File: config.mk
export PLATFORM = asap7
export DESIGN_NAME = multi_row_fetcher_flat
export DESIGN_NICKNAME = d
export VERILOG_FILES = /design/src/rtl/multi_row_fetcher_if.sv /design/src/rtl/multi_row_fetcher.sv /design/src/flat_wrapper.sv
export SDC_FILE = /design/constraint.sdc
export NUM_CORES = 1
export LEC_CHECK = 0
export BUFFER_PORTS_ARGS = -buffer_cell BUFx2_ASAP7_75t_R
export CAP_MARGIN = 0
export CORE_AREA = 1 1 18.1 16.6
export CORNER = TC
export CTS_BUF_LIST = BUFx16f_ASAP7_75t_R
export DETAILED_ROUTE_END_ITERATION = 12
export DIE_AREA = 0 0 19.1 17.6
export SYNTH_ARGS = -nofsm -noshare
export SYNTH_HDL_FRONTEND = slang
export SYNTH_SLANG_ARGS = --single-unit
export TNS_END_PERCENT = 30
File: constraint.sdc
# times in ps, capacitances in fF
create_clock -name clk -period 440 [get_ports clk]
set_input_delay 66 -clock clk [delete_from_list [all_inputs] [get_ports clk]]
set_output_delay 66 -clock clk [all_outputs]
set_load 5 [all_outputs]
File: src/rtl/multi_row_fetcher_if.sv
// Job-control, Avalon-MM read and per-row FIFO write signals of multi_row_fetcher.
// master = the fetcher, slave = memory/FIFO/controller side.
interface multi_row_fetcher_if #(
    parameter int NUM_ROWS       = 9,
    parameter int BYTES_PER_WORD = 8,
    parameter int SEL_W          = 4
);
    localparam int DATA_W = 8 * BYTES_PER_WORD;
    localparam int BIDX_W = (BYTES_PER_WORD > 1) ? $clog2(BYTES_PER_WORD) : 1;

    logic                start;
    logic [31:0]         base_addr;
    logic [31:0]         mem_address;
    logic                mem_read;
    logic [DATA_W-1:0]   mem_readdata;
    logic                mem_readdatavalid;
    logic                mem_waitrequest;
    logic [NUM_ROWS-1:0] fifo_full;
    logic [7:0]          fifo_data;
    logic [SEL_W-1:0]    fifo_sel;
    logic [BIDX_W-1:0]   fifo_byte_idx;
    logic                fifo_wren;
    logic                busy;
    logic                done;

    modport master (
        input  start, base_addr, mem_readdata, mem_readdatavalid, mem_waitrequest, fifo_full,
        output mem_address, mem_read, fifo_data, fifo_sel, fifo_byte_idx, fifo_wren, busy, done
    );

    modport slave (
        output start, base_addr, mem_readdata, mem_readdatavalid, mem_waitrequest, fifo_full,
        input  mem_address, mem_read, fifo_data, fifo_sel, fifo_byte_idx, fifo_wren, busy, done
    );
endinterface

File: src/rtl/multi_row_fetcher.sv
// Fetches NUM_ROWS words from base_addr over Avalon-MM and unpacks them byte-wise into per-row FIFOs.
// Optional macro FETCH_PREFETCH_EN adds a second word buffer so the next row is read during unpack.
module multi_row_fetcher #(
    parameter int NUM_ROWS       = 9,
    parameter int BYTES_PER_WORD = 8,
    parameter int SEL_W          = 4
) (
    input  logic                clk,
    input  logic                rst,
    multi_row_fetcher_if.master bus
);
    localparam int DATA_W = 8 * BYTES_PER_WORD;
    localparam int BIDX_W = (BYTES_PER_WORD > 1) ? $clog2(BYTES_PER_WORD) : 1;
    localparam int FULL_W = 1 << SEL_W;
    localparam logic [SEL_W-1:0]  LAST_ROW  = SEL_W'(NUM_ROWS - 1);
    localparam logic [BIDX_W-1:0] LAST_BYTE = BIDX_W'(BYTES_PER_WORD - 1);

    typedef enum logic [2:0] {IDLE, READ_REQ, WAIT_DATA, UNPACK, FETCH_DONE} state_t;

    state_t              r_state, w_state_nxt;
    logic [31:0]         r_base;
    logic [SEL_W-1:0]    r_row;
    logic [BIDX_W-1:0]   r_byte;
    logic [DATA_W-1:0]   r_buf;
    logic [FULL_W-1:0]   w_full_vec;
    logic [31:0]         w_row32;
    logic [7:0]          w_byte;
    logic                w_row_last, w_byte_last, w_emit, w_finish;
`ifdef FETCH_PREFETCH_EN
    logic [DATA_W-1:0]   r_nbuf;
    logic                r_nvld, r_pf_out;
    logic                w_pf_req, w_pf_hit;
`endif

    // Full flags padded to the select range so any row index is a legal lookup.
    always_comb begin
        w_full_vec                = '0;
        w_full_vec[NUM_ROWS-1:0]  = bus.fifo_full;
    end

    assign w_row32     = {{(32-SEL_W){1'b0}}, r_row};
    assign w_byte      = r_buf[{r_byte, 3'b000} +: 8];
    assign w_row_last  = (r_row == LAST_ROW);
    assign w_byte_last = (r_byte == LAST_BYTE);
    assign w_emit      = (r_state == UNPACK) && !w_full_vec[r_row];
    assign w_finish    = w_emit && w_byte_last;

`ifdef FETCH_PREFETCH_EN
    // Next row is requested only when nothing is in flight or parked, capping it at two words.
    assign w_pf_req = (r_state == UNPACK) && !w_row_last && !r_pf_out && !r_nvld;
    assign w_pf_hit = r_pf_out && bus.mem_readdatavalid;
`endif

    always_ff @(posedge clk or posedge rst) begin
        if (rst) r_state <= IDLE;
        else     r_state <= w_state_nxt;
    end

    always_comb begin
        w_state_nxt       = r_state;
        bus.mem_read      = 1'b0;
        bus.mem_address   = '0;
        bus.fifo_wren     = w_emit;
        bus.fifo_data     = '0;
        bus.fifo_sel      = '0;
        bus.fifo_byte_idx = '0;
        bus.busy          = 1'b0;
        bus.done          = 1'b0;
        case (r_state)
            IDLE: begin
                if (bus.start) w_state_nxt = READ_REQ;
            end
            READ_REQ: begin
                bus.busy        = 1'b1;
                bus.mem_read    = 1'b1;
                bus.mem_address = r_base + w_row32;
                if (!bus.mem_waitrequest) w_state_nxt = WAIT_DATA;
            end
            WAIT_DATA: begin
                bus.busy = 1'b1;
                if (bus.mem_readdatavalid) w_state_nxt = UNPACK;
            end
            UNPACK: begin
                bus.busy          = 1'b1;
                bus.fifo_data     = w_byte;
                bus.fifo_sel      = r_row;
                bus.fifo_byte_idx = r_byte;
`ifdef FETCH_PREFETCH_EN
                if (w_pf_req) begin
                    bus.mem_read    = 1'b1;
                    bus.mem_address = r_base + w_row32 + 32'd1;
                end
`endif
                if (w_finish) begin
                    if (w_row_last)
                        w_state_nxt = FETCH_DONE;
`ifdef FETCH_PREFETCH_EN
                    else if (r_nvld || w_pf_hit)
                        w_state_nxt = UNPACK;
                    else if (r_pf_out || (w_pf_req && !bus.mem_waitrequest))
                        w_state_nxt = WAIT_DATA;
`endif
                    else
                        w_state_nxt = READ_REQ;
                end
            end
            FETCH_DONE: begin
                bus.done    = 1'b1;
                w_state_nxt = IDLE;
            end
            default: w_state_nxt = IDLE;
        endcase
    end

    always_ff @(posedge clk or posedge rst) begin
        if (rst) begin
            r_base <= '0;
            r_row  <= '0;
            r_byte <= '0;
            r_buf  <= '0;
        end else begin
            case (r_state)
                IDLE: if (bus.start) begin
                    r_base <= bus.base_addr;
                    r_row  <= '0;
                    r_byte <= '0;
                end
                WAIT_DATA: if (bus.mem_readdatavalid) begin
                    r_buf  <= bus.mem_readdata;
                    r_byte <= '0;
                end
                UNPACK: if (w_emit) begin
                    r_byte <= w_byte_last ? '0 : r_byte + 1'b1;
                    if (w_finish && !w_row_last) begin
                        r_row <= r_row + 1'b1;
`ifdef FETCH_PREFETCH_EN
                        if (r_nvld)        r_buf <= r_nbuf;
                        else if (w_pf_hit) r_buf <= bus.mem_readdata;
`endif
                    end
                end
                default: ;
            endcase
        end
    end

`ifdef FETCH_PREFETCH_EN
    // In-flight/parked prefetch is handed to WAIT_DATA or r_buf at row end, so it always clears there.
    always_ff @(posedge clk or posedge rst) begin
        if (rst) begin
            r_nbuf   <= '0;
            r_nvld   <= 1'b0;
            r_pf_out <= 1'b0;
        end else if (r_state != UNPACK || w_finish) begin
            r_nvld   <= 1'b0;
            r_pf_out <= 1'b0;
        end else if (w_pf_hit) begin
            r_nbuf   <= bus.mem_readdata;
            r_nvld   <= 1'b1;
            r_pf_out <= 1'b0;
        end else if (w_pf_req && !bus.mem_waitrequest) begin
            r_pf_out <= 1'b1;
        end
    end
`endif
endmodule
File: src/flat_wrapper.sv
// flat-port wrapper written by rule: the top's interface ports become plain ports
module multi_row_fetcher_flat 
#(
    parameter int NUM_ROWS       = 9,
    parameter int BYTES_PER_WORD = 8,
    parameter int SEL_W          = 4
)
  (clk, rst, bus_start, bus_base_addr, bus_mem_readdata, bus_mem_readdatavalid, bus_mem_waitrequest, bus_fifo_full, bus_mem_address, bus_mem_read, bus_fifo_data, bus_fifo_sel, bus_fifo_byte_idx, bus_fifo_wren, bus_busy, bus_done);
  multi_row_fetcher_if #(.NUM_ROWS(NUM_ROWS), .BYTES_PER_WORD(BYTES_PER_WORD), .SEL_W(SEL_W)) bus_i ();
  input  logic clk;
  input  logic rst;
  input wire logic [$bits(bus_i.start)-1:0] bus_start;
  input wire logic [$bits(bus_i.base_addr)-1:0] bus_base_addr;
  input wire logic [$bits(bus_i.mem_readdata)-1:0] bus_mem_readdata;
  input wire logic [$bits(bus_i.mem_readdatavalid)-1:0] bus_mem_readdatavalid;
  input wire logic [$bits(bus_i.mem_waitrequest)-1:0] bus_mem_waitrequest;
  input wire logic [$bits(bus_i.fifo_full)-1:0] bus_fifo_full;
  output wire logic [$bits(bus_i.mem_address)-1:0] bus_mem_address;
  output wire logic [$bits(bus_i.mem_read)-1:0] bus_mem_read;
  output wire logic [$bits(bus_i.fifo_data)-1:0] bus_fifo_data;
  output wire logic [$bits(bus_i.fifo_sel)-1:0] bus_fifo_sel;
  output wire logic [$bits(bus_i.fifo_byte_idx)-1:0] bus_fifo_byte_idx;
  output wire logic [$bits(bus_i.fifo_wren)-1:0] bus_fifo_wren;
  output wire logic [$bits(bus_i.busy)-1:0] bus_busy;
  output wire logic [$bits(bus_i.done)-1:0] bus_done;
  assign bus_i.start = bus_start;
  assign bus_i.base_addr = bus_base_addr;
  assign bus_i.mem_readdata = bus_mem_readdata;
  assign bus_i.mem_readdatavalid = bus_mem_readdatavalid;
  assign bus_i.mem_waitrequest = bus_mem_waitrequest;
  assign bus_i.fifo_full = bus_fifo_full;
  assign bus_mem_address = bus_i.mem_address;
  assign bus_mem_read = bus_i.mem_read;
  assign bus_fifo_data = bus_i.fifo_data;
  assign bus_fifo_sel = bus_i.fifo_sel;
  assign bus_fifo_byte_idx = bus_i.fifo_byte_idx;
  assign bus_fifo_wren = bus_i.fifo_wren;
  assign bus_busy = bus_i.busy;
  assign bus_done = bus_i.done;
  multi_row_fetcher #(.NUM_ROWS(NUM_ROWS), .BYTES_PER_WORD(BYTES_PER_WORD), .SEL_W(SEL_W)) u_core (.clk(clk), .rst(rst), .bus(bus_i));
endmodule
Yosys cells after proc, flatten, opt, wreduce, memory -nomap -nowiden
Index checks and enable logic that the tools add are counted.
{"block": "totals", "regBits": 106, "input_bits": 110, "out_inout_bits": 51, "elab_cells": 60}
{"block": "classes", "addsub": 3, "magnitude_cmp": 1, "n_eq_ne": 12, "shifts": 1, "mux": 24, "reduce_logical": 14}
{"cell": "variable part select 64 x 7 -> 8 bit", "count": 1}
{"cell": "adder 32 x 4 -> 32 bit", "count": 1}
{"cell": "two-way mux 32 bit", "count": 1}
{"cell": "two-way mux 3 bit", "count": 10}
{"cell": "two-way mux 4 bit", "count": 4}
{"cell": "case mux 3 bit (4 select lines)", "count": 1}
{"cell": "AND reduction 4 bit", "count": 3}
{"cell": "case mux 3 bit (3 select lines)", "count": 1}
{"cell": "two-way mux 8 bit", "count": 1}
{"cell": "inequality test 2 bit, second input constant", "count": 4}
{"cell": "case mux 4 bit (2 select lines)", "count": 1}
{"cell": "equality test 3 x 2 -> 1 bit, second input constant", "count": 2}
{"cell": "equality test 3 bit, second input constant", "count": 2}
{"cell": "less-than comparator 4 x 5 -> 1 bit, second input constant", "count": 1}
{"cell": "adder 4 x 1 -> 4 bit, second input constant", "count": 1}
{"cell": "binary-select mux 1 bit (select 4 bit)", "count": 1}
{"cell": "equality test 4 bit, second input constant", "count": 1}
{"cell": "two-way mux 1 bit", "count": 4}
{"cell": "inequality test 2 x 1 -> 1 bit, second input constant", "count": 2}
{"cell": "AND reduction 2 bit", "count": 2}
{"cell": "adder 3 x 1 -> 3 bit, second input constant", "count": 1}
{"cell": "equality test 3 x 1 -> 1 bit, second input constant", "count": 1}
{"cell": "logical AND 1 bit", "count": 3}
{"cell": "zero test 3 bit", "count": 1}
{"cell": "4 further kinds", "count": 5}

Depth between registers and ports, before layout
Gate-level depths: netlist of the first run.
{"block": "depth", "depth_word": 9, "ltp_mapped": 11, "depth_no_buf": 9}

Worst setup path after synthesis of the first run
No wires, ideal clock.
{"block": "synth_path", "kind": "reg2out", "startpoint": "reg u_core.r_row[1]", "endpoint": "out bus_mem_address[31]", "arrival_time_ps": 401.9, "required_ps": 374.0, "slack_ps": -27.9, "stages_incl_launch_ff": 11, "n_path_buf": 2, "path_cell_list": "DFFASRHQNx1 -> BUFx2 -> INVx1 -> FAx1 -> MAJx2 -> MAJx2 -> OR4x1 -> BUFx3 -> OR5x1 -> XOR2x2 -> AND2x4"}
{"block": "synth_via", "elab_chain_cells": 2}
{"item": "start, declared", "line_no": "multi_row_fetcher.sv:22", "source": "logic [SEL_W-1:0] r_row;"}
{"item": "start signal, assigned", "line_no": "multi_row_fetcher.sv:135", "source": "r_row <= r_row + 1'b1;"}
{"item": "adder 32 x 4 -> 32 bit", "line_no": "multi_row_fetcher.sv:76", "source": "bus.mem_address = r_base + w_row32;"}
{"item": "two-way mux 32 bit", "line_no": "multi_row_fetcher.sv:69", "source": "case (r_state)"}
{"item": "end, declared", "line_no": "flat_wrapper.sv:18", "source": "output wire logic [$bits(bus_i.mem_address)-1:0] bus_mem_address;"}
Every way passes these cells.

Worst setup path in the final report of the first run
{"block": "layout_path", "startpoint": "reg u_core.r_row[0]", "endpoint": "out bus_mem_address[30]"}
The elaborated chain is that of the path after synthesis.

==> run metrics, run 1 <==
failing checks slew limit, setup timing; Slew headroom -0.124; PwrDens 17500 mW/mm²; Final ANT Viol Nets 0; unique cell type count in the Yosys netlist 31; Seq cells post-synth ~110; crit path time final ~480 ps; GPL Wtd Cong approximately 0.55; clock tree buffer depth 2; FF+latch area 40.2 µm²; initial drt markers about 200; io pins ~160; Crit-path slowest cell DFFASRHQNx1; total congestion overflow 0; row count between 50 and 60; status complete, but fails checks; CP required 374 ps; worst path bufs/invs 3; routed len/inst between 2 and 2.5 µm; largest net degree at the start of global routing 129; Slew @ Worst Pin between 300 and 400 ps; final WL ~2.2 mm; Area growth syn-to-layout 25.9%; Worst EP arrival 414 ps; ys flop type DFFASRHQNx1; area share of the largest cell type after synthesis 0.434; Final Net Count roughly 1100; first-pass GRT wire length 3.35 mm; Final Hold Vio Count 0; First-pass DRT Iterations 4; dominant cell type by area after synthesis DFFASRHQNx1; CP cell instances OR2x2, INVx2, FAx1, MAJx2, MAJx2, OR4x1, BUFx3, OR4x1, NAND2x1, AND3x1, BUFx3; fraction of layout cells with a size suffix above 1 0.425; Comb power frac 0.576; Final WS setup -39.6 ps; fill count between 1000 and 1500; gr usage total 0.0790; WHS Path Cells 2; Mapped Avg Cell Area about 0.14 µm²; number of global-route vias before repair around 6500; LEAKAGE 85.8 nW; Area contributors post-synth DFFASRHQNx1 (43%), NAND2x1 (14%), OA21x2 (11%); Final Hold Slack between 30 and 40 ps; CP endpoint kind primary output; Initial Util 0.352; max incr delay on CP about 59 ps; DRC viols 0; DR vias/cell ~6.6; crit start category flop; top post-synthesis cells by count NAND2x1 (143), DFFASRHQNx1 (106), OA21x2 (101); setup TNS -385 ps; Reg power frac 0.297; Post-Syn Instances a little under 700; DP HPWL 1.58 mm; Clock Skew a little under 6 ps; post-place setup slack 5.31 ps; multi-input logic area 46.7 µm²; fmax 2.09 GHz; post-synthesis cell area just over 90 µm²; count leader, synth NAND2x1; Root Buffer BUFx16f; cell family with most CP delay simple AND/OR/NAND/NOR gates; CP Max Fanout 4; Hold WC Path Type in2reg; period utilization 1.09; port bufs 160; peak supply drop roughly 0.0040 V; P_int ~0.0012 W; Inserted Diodes 0; Yosys warnings 1; Reg clk slew, reported paths 16 ps; total power slightly above 0.002 W; Die Height 17.6 µm; Vias roughly 7000; CTS buffer count 9; final setup fails 16; final slew viol count 52; CTS tree built; Reg2Reg Depth 5; Clock power frac 0.128; Levels on crit path 11; die area 336 µm²; Async SR Flop Fraction 1.00; clock sinks approximately 110; switching power a little over 0.0008 W; die width around 19 µm; CTS HTree Levels 3; sequential fraction of the synthesis area 0.434; RSZ-0062 raised after global routing true; core area ~260 µm²; Clock Latency Late Sink 50 ps; switch share 0.400; Setup CP Type reg2out; Max Cap Violations 0
-- flip-flops by register name (all words and copies together), names as in the netlist --
name	flops
u_core.r_buf	64
u_core.r_byte	3
u_core.r_base	32
u_core.r_state	3
u_core.r_row	4
-- timing repair --
item	4_1_cts	5_1_grt
gates resized for setup	23	8
pin swaps	9	9
hold buffers	0	0
setup buffers	2	1
gates cloned	0	0
endpoints found under the setup margin	18	20
-- final timing paths --
check,start,to,slack (ps)
worst min register to register,u_core.r_buf[52],u_core.r_buf[52],70
min in group asynchronous,rst,u_core.r_buf[3],46
worst max register to register,u_core.r_state[0],u_core.r_buf[20],54
worst max-delay path,u_core.r_row[0],bus_mem_address[30],-40
worst min-delay path,bus_mem_readdata[33],u_core.r_buf[33],36
max in group asynchronous,rst,u_core.r_base[27],266
-- kinds of logic after synthesis --
family                     Yosys count  share of synthesized area
other                                1                   0.000473
DFF                                106                      0.434
xor gates and xnor gates            12                     0.0208
adders and majority gates            6                    0.00929
AOI/OAI and AO/OA                  171                      0.202
buffers and inverters               98                     0.0624
and+or+nand+nor                    281                      0.271
-- through the flow --
step,cells,util,instance area [µm²]
floorplan,780,-,97.4
global placement,1040,0.428,112
detailed placement,1040,0.428,112
CTS,1056,0.443,116
global route,1057,0.444,117
finish,1057,0.444,117
-- power by group through the flow --
stage                     Combinational, W  Sequential, W  Clock (W)
after floorplan                   0.000937       0.000611          0
after global placement             0.00115       0.000612          0
after detailed placement           0.00115       0.000612          0
after CTS                          0.00117       0.000607   0.000264
after global routing               0.00123       0.000616   0.000272
final                              0.00117       0.000606   0.000260
-- cells in the final DEF, fill, tap and decap left out, types with 2 or more instances in the layout --
cell type and n:
OR3x1 41, AND2x2 21, NAND2x1 143, AND2x4 3
MAJx2 5, NOR2x1 5, BUFx2 140, OR5x1 5
OA211x2 33, OAI21x1 17, BUFx3 48, XOR2x2 8
AO21x1 8, AOI211x1 3, OA21x2 101, INVx2 3
DFFASRHQNx1 106, BUFx16f 9, XNOR2x2 4, AND3x1 34
INVx1 47, OR4x1 17, AND4x1 3, INVx6 2
AOI21x1 4, OR2x2 8, BUFx6f 9, TIEHIx1 106
-- metal layers --
layer  global-route usage  share of wire  vias up  wire length, µm
M5                 0.0228          0.037        2               81
M3                  0.149           0.46      380             1010
M4                 0.0289          0.099       84              215
M2                  0.188           0.40     3855              863
M1                      -              -     2698                -
M6                      0              0        0                0
M7                      0              0        -                0
-- final cells by class --
| type | count | share of cell area |
|---|---|---|
| repair buffers | 198 | 0.139 |
| multi-input cells | 470 | 0.401 |
| inverters | 49 | 0.0189 |
| flip-flops and latches | 106 | 0.345 |
| clock inverters | 5 | 0.00363 |
| tie cells | 106 | 0.0398 |
| clock buffers | 9 | 0.0248 |
| well taps | 114 | 0.0285 |
Power figures use the tool's default switching activity.
==> run 2: changes to the inputs <==
--- a/config.mk
+++ b/config.mk
@@ -5,13 +5,14 @@
 export SDC_FILE = /design/constraint.sdc
 export NUM_CORES = 1
 export LEC_CHECK = 0
+export ABC_AREA = 1
 export BUFFER_PORTS_ARGS = -buffer_cell BUFx2_ASAP7_75t_R
 export CAP_MARGIN = 0
-export CORE_AREA = 1 1 18.1 16.6
+export CORE_AREA = 1 1 22.3 20.4
 export CORNER = TC
 export CTS_BUF_LIST = BUFx16f_ASAP7_75t_R
 export DETAILED_ROUTE_END_ITERATION = 12
-export DIE_AREA = 0 0 19.1 17.6
+export DIE_AREA = 0 0 23.3 21.4
 export SYNTH_ARGS = -nofsm -noshare
 export SYNTH_HDL_FRONTEND = slang
 export SYNTH_SLANG_ARGS = --single-unit
==> run 2 against run 1 <==
Against the previous run: core utilization down 14 points; largest power group unchanged; the run now ends clean; critical endpoint is now bus_mem_address[25]; synthesized area up 9.1%; clock skew down 2.2 ps.
==> run metrics, run 2 <==
RSZ-0062 raised after global routing true; Area growth syn-to-layout 24.0%; Post-Syn Instances 764 (+13%); Reg clk slew, reported paths 17 ps (about the same); period utilization 0.974 (-0.116); status complete, no violations; total power 0.00185 W (-9.4%); Setup CP Type reg2out; unique cell type count in the Yosys netlist 35 (+13%); largest register by flop count u_core.r_buf; Area contributors post-synth DFFASRHQNx1 (40%), NAND2x1 (13%), OA21x2 (7.4%); core area 407 µm² (+55%); dominant cell type by area after synthesis DFFASRHQNx1; gr usage total 0.0649 (-0.0141); fmax 2.33 GHz (+12%); routed len/inst 2.26 µm (+10%); initial drt markers 115 (-41%); die width 23.3 µm (+22%); DP HPWL 2.04 mm (+29%); post-synthesis cell area 101 µm² (+9.1%); hold buffer count at cts 0 (unchanged); FF+latch area 40.2 µm² (unchanged); Final Hold Vio Count 0 (unchanged); largest net degree at the start of global routing 103 (-20%); clock tree buffer depth 2 (unchanged); DR vias/cell 6.64 (about the same); ys flop type DFFASRHQNx1; first-pass GRT wire length 4.03 mm (+20%); Inserted Diodes 0 (unchanged); commonest cells after routing, fill and taps aside BUFx2 (156), NAND2x1 (151), DFFASRHQNx1 (106), TIEHIx1 (106), OA21x2 (73); clock sinks 106 (unchanged); row count 71 (+25%); crit start category flop; port bufs 160 (unchanged); final slew viol count 0 (-100%); CTS HTree Levels 3 (unchanged); DRC viols 0 (unchanged); Initial Util 0.248 (-0.104); CP required 374 ps (about the same); top post-synthesis cells by count NAND2x1 (152), DFFASRHQNx1 (106), OA21x2 (73); CTS tree built; final WL 2.65 mm (+22%); Vias 7791 (+11%); Root Buffer BUFx16f; Async SR Flop Fraction 1.00 (unchanged); LEAKAGE 89.0 nW (+3.7%); CP Max Fanout 4 (unchanged); Mapped Avg Cell Area 0.132 µm² (-3.6%); First-pass DRT Iterations 4 (unchanged); top flop regs u_core.r_buf x64, u_core.r_base x32, u_core.r_row x4; final setup fails 0 (-16); Util after Layout 0.308 (-0.136); Clock Latency Late Sink 50 ps (about the same); DP Area 120 µm² (+6.5%); Yosys warnings 1 (unchanged); Max Cap Violations 0 (unchanged); post-route cell area 125 µm² (+7.5%); fill count 1858 (+34%); Worst EP arrival 362 ps (-51 ps); sequential fraction of the synthesis area 0.398 (-0.0362); CTS buffer count 9 (unchanged); cell count after placement 1144 (+10%); Final WS setup 11.6 ps (+51.2 ps); die area 499 µm² (+48%); area share of the largest cell type after synthesis 0.398 (-0.0362); total congestion overflow 0 (unchanged); Final Net Count 1137 (+8.2%); GPL Wtd Cong 0.577 (+3.9%); crit path time final 428 ps (-51.2 ps); Slew headroom 0.327 (+0.451); io pins 161 (unchanged); fraction of layout cells with a size suffix above 1 0.322 (-0.103); Die Height 21.4 µm (+22%); number of global-route vias before repair 7278 (+12%); max reg flops 64 (unchanged); peak supply drop 0.00442 V (+11%); commonest non-fill, non-tap cell in the layout BUFx2; multi-input logic area 54.3 µm² (+16%); Slew @ Worst Pin 215 ps (-144 ps); count leader, synth NAND2x1; non-filler cells, final 1173 (+11%); CP endpoint kind primary output; PwrDens 14800 mW/mm² (-16%); Final ANT Viol Nets 0 (unchanged); Clock Skew 3.63 ps (-2.19 ps); post-place setup slack 27.0 ps (+21.7 ps); Hold WC Path Type in2reg; Seq cells post-synth 106 (unchanged)
## run 2: metrics by stage
stage          hold WS [ps]  TNS, ps
6_report               35.4        0
5_1_grt                32.9    -6.74
4_1_cts                32.8        0
3_5_place_dp           64.1        0
3_3_place_gp           63.1        0
2_1_floorplan          61.2        0
## run 2: what timing repair did
| action | in CTS | in global routing |
|---|---|---|
| setup endpoints to repair | 12 | 7 |
| pin swaps | 3 | 4 |
| setup buffers | 9 | 4 |
| gates resized for setup | 1 | 8 |
## run 2: final cells by class
| type | instances | share of cell area |
|---|---|---|
| well taps | 142 | 0.0331 |
| tie cells | 106 | 0.0370 |
| flip-flops and latches | 106 | 0.321 |
| clock buffers | 9 | 0.0230 |
| clock inverters | 7 | 0.0106 |
| repair buffers | 188 | 0.115 |
| multi-input cells | 543 | 0.434 |
| inverters | 72 | 0.0267 |
## run 2: cells by family after synthesis
family,count (synthesis),synth area share
AO/OA/AOI/OAI,207,0.219
flip-flops,106,0.398
adder cells (fa/ha/maj),1,0.00202
XOR/XNOR,6,0.00967
buffers and inverters,114,0.0650
AND/OR/NAND/NOR,329,0.306
other,1,0.000433
## run 2: critical path, cell delays in order, from the launching register on
cell,delay [ps]
DFFASRHQNx1,66
NOR2x2,19
FAx1,23
INVx1,23
AND2x4,26
OAI21x1,25
NOR2x1,32
NAND2x2,27
OR2x2,28
AOI21x1,9
BUFx2,30
## run 2: power breakdown
| part | internal, W | switching (W) | leakage (nW) |
|---|---|---|---|
| clock | 0.000151 | 0.000126 | 5.52 |
| sequential | 0.000471 | 0.000134 | 19.2 |
| combinational | 0.000412 | 0.000556 | 64.3 |
## run 2: routing by layer
layer,global-route usage,up-vias,routed length [µm]
M1,-,2928,-
M2,0.150,4326,1030
M3,0.122,461,1220
M4,0.0277,76,294
M5,0.0195,0,105
M6,0,0,0
M7,0,-,0
## run 2: final timing paths
| kind | from | to | slack [ps] | cells past startpoint |
|---|---|---|---|---|
| setup / recovery | u_core.r_row[0] | bus_mem_address[25] | 12 | 10 |
| hold / removal | bus_mem_readdata[62] | u_core.r_buf[62] | 35 | 2 |
| setup reg to reg | u_core.r_byte[1] | u_core.r_row[3] | 100 | 8 |
| hold reg to reg | u_core.r_byte[1] | u_core.r_byte[1] | 64 | 1 |
| max in group asynchronous | rst | u_core.r_byte[1] | 272 | 3 |
| min in group asynchronous | rst | u_core.r_buf[26] | 42 | 2 |
==> run 3: changes to the inputs <==
--- a/config.mk
+++ b/config.mk
@@ -13,7 +13,7 @@
 export CTS_BUF_LIST = BUFx16f_ASAP7_75t_R
 export DETAILED_ROUTE_END_ITERATION = 12
 export DIE_AREA = 0 0 23.3 21.4
+export RECOVER_POWER = 100
 export SYNTH_ARGS = -nofsm -noshare
 export SYNTH_HDL_FRONTEND = slang
 export SYNTH_SLANG_ARGS = --single-unit
-export TNS_END_PERCENT = 30
==> run 3 against run 2 <==
Against the previous run: critical path type unchanged; critical path depth is the same; sequential share of layout area grew 0.11 points; setup slack lost 0.17 ps; largest cell class unchanged; wire length grew 0.26%; clock skew is essentially flat; via count shrank 0.31%; non-clock buffer count is the same; sequential cell count is the same; the run now ends with capacitance limit, slew limit unresolved.
==> run metrics, run 3 (synthesis gave the netlist of run 2 again) <==
status complete, but fails checks; failing checks capacitance limit, slew limit; WL M3 1.24 mm (+0.90%); crit path time final 429 ps (+0.172 ps); CTS buffer count 9 (unchanged); initial drt markers 115 (unchanged); RSZ-0062 raised after global routing true; clock tree buffer depth 2 (unchanged); DRC viols 0 (unchanged); CP required 374 ps (about the same); core area 407 µm² (unchanged); max reg flops 64 (unchanged); Clock Skew 3.59 ps (-0.0373 ps); port bufs 160 (unchanged); Final Net Count 1137 (unchanged); Critical R2R Capture u_core.r_buf[30]; die width 23.3 µm (unchanged); CTS tree built; post-place setup slack 27.0 ps (unchanged); hold buffer count at cts 0 (unchanged); Die Height 21.4 µm (unchanged); Final Hold Vio Count 0 (unchanged); Reg clk slew, reported paths 17 ps (about the same); routed len/inst 2.27 µm (+0.26%); max incr delay on CP 66 ps (about the same); DP Area 120 µm² (unchanged); Final Hold Slack 35.4 ps (-0.00200 ps); DP HPWL 2.04 mm (unchanged); fraction of layout cells with a size suffix above 1 0.318 (-0.00388); CP Max Fanout 4 (unchanged); Critical R2R Launch u_core.r_state[2]; crit start category flop; Final ANT Viol Nets 0 (unchanged); worst setup path end bus_mem_address[25]; die area 499 µm² (unchanged); first-pass GRT wire length 4.03 mm (unchanged); Slew headroom -0.256 (-0.583); Levels on crit path 10 (unchanged); First-pass DRT Iterations 4 (unchanged); Critical Path Start u_core.r_row[0]; setup TNS 0 ps (unchanged); Root Buffer BUFx16f; commonest non-fill, non-tap cell in the layout BUFx2; final slew viol count 146 (+146); Setup CP Type reg2out; top flop regs u_core.r_buf x64, u_core.r_base x32, u_core.r_row x4; Reg2Reg Depth 5 (-3); final setup fails 0 (unchanged); Vias 7767 (-0.31%); number of global-route vias before repair 7278 (unchanged); Util after Layout 0.307 (-0.00107); final WL 2.66 mm (+0.26%); row count 71 (unchanged); LEAKAGE 88.0 nW (-1.1%); gr usage total 0.0649 (unchanged); Worst EP arrival 363 ps (about the same); DRT M2 WL 1.03 mm (+0.49%); largest register by flop count u_core.r_buf; CTS HTree Levels 3 (unchanged); Slew @ Worst Pin 402 ps (+187 ps); total congestion overflow 0 (unchanged); Final WS setup 11.5 ps (-0.172 ps); Area growth syn-to-layout 23.6%; R2R Setup Slk 24 ps (-76 ps); period utilization 0.974 (about the same); M4 Routed Length 283 µm (-3.7%); peak supply drop 0.00441 V (-0.19%); commonest cells after routing, fill and taps aside BUFx2 (163), NAND2x1 (153), DFFASRHQNx1 (106), TIEHIx1 (106), OA21x2 (73); cell family with most CP delay simple AND/OR/NAND/NOR gates; post-route cell area 125 µm² (-0.35%); largest net degree at the start of global routing 103 (unchanged); fmax 2.33 GHz (about the same); GPL Wtd Cong 0.577 (unchanged); CP cell instances NOR2x2, FAx1, INVx1, AND2x4, OAI21x1, NOR2x1, NAND2x2, OR2x2, AOI21x1, BUFx2; Initial Util 0.248 (unchanged); clock sinks 106 (unchanged); Crit-path slowest cell DFFASRHQNx1; worst path bufs/invs 2 (unchanged); Inserted Diodes 0 (unchanged); CP endpoint kind primary output; Hold WC Path Type in2reg; DR vias/cell 6.62 (-0.31%); PwrDens 14800 mW/mm² (+0.32%); Clock Latency Late Sink 50 ps (about the same); io pins 161 (unchanged); Max Cap Violations 1 (+1)
==> run 3: cell types whose count changed in the layout (fill, tap and decap cells not counted) <==
| cell | change |
|---|---|
| INVx3 | -1 |
| BUFx10 | -1 |
| BUFx6f | -1 |
| NAND2x1 | +2 |
| BUFx2 | +7 |
| INVx2 | -1 |
| NAND2x2 | -2 |
| INVx1 | +2 |
| BUFx3 | -5 |
==> run 3: timing repair <==
item                                   CTS  global route
endpoints found under the hold margin    0             0
setup buffers                            9             4
gates resized for setup                  1             8
setup endpoints to repair               12             7
pin swaps                                3             4
==> run 3: where the power goes <==
group	internal (W)	total [W]	leakage, nW	switching (W)
clock network	0.000151	0.000277	5.52	0.000126
logic	0.000411	0.000967	63.3	0.000556
registers	0.000471	0.000604	19.2	0.000133
==> run 3: how the worst min path moves through the flow <==
stage,slack (ps),cells after the start,endpoint,start
detailed placement,64,1,u_core.r_byte[1],u_core.r_byte[1]
global route,33,2,u_core.r_buf[10],bus_mem_readdata[10]
global placement,63,1,u_core.r_byte[1],u_core.r_byte[1]
finish,35,2,u_core.r_buf[62],bus_mem_readdata[62]
CTS,33,2,u_core.r_buf[21],bus_mem_readdata[21]
floorplan,61,1,u_core.r_byte[1],u_core.r_byte[1]
==> run 3: area by class of cell <==
| cell class | instances | area [µm²] |
|---|---|---|
| Sequential cell | 106 | 40.2 |
| Tap cell | 142 | 4.14 |
| Fill cell | 1865 | 282 |
| Inverter | 72 | 3.30 |
| Multi-Input combinational cell | 543 | 54.2 |
| Tie cell | 106 | 4.64 |
| Clock buffer | 9 | 2.89 |
| Timing Repair Buffer | 188 | 14.2 |
| Clock inverter | 7 | 1.33 |
==> run 3: routing by layer <==
metal	vias up	part of all wire	track usage
M6	0	0	0
M5	0	0.040	0.0195
M2	4320	0.39	0.150
M4	79	0.11	0.0277
M1	2928	-	-
M3	440	0.46	0.122
M7	-	0	0
==> run 3: through the flow <==
| step | total power [W] | cells |
|---|---|---|
| after global routing | 0.00192 | 1173 |
| final | 0.00185 | 1173 |
| after global placement | 0.00156 | 1144 |
| after floorplan | 0.00139 | 869 |
| after detailed placement | 0.00157 | 1144 |
| after CTS | 0.00185 | 1169 |
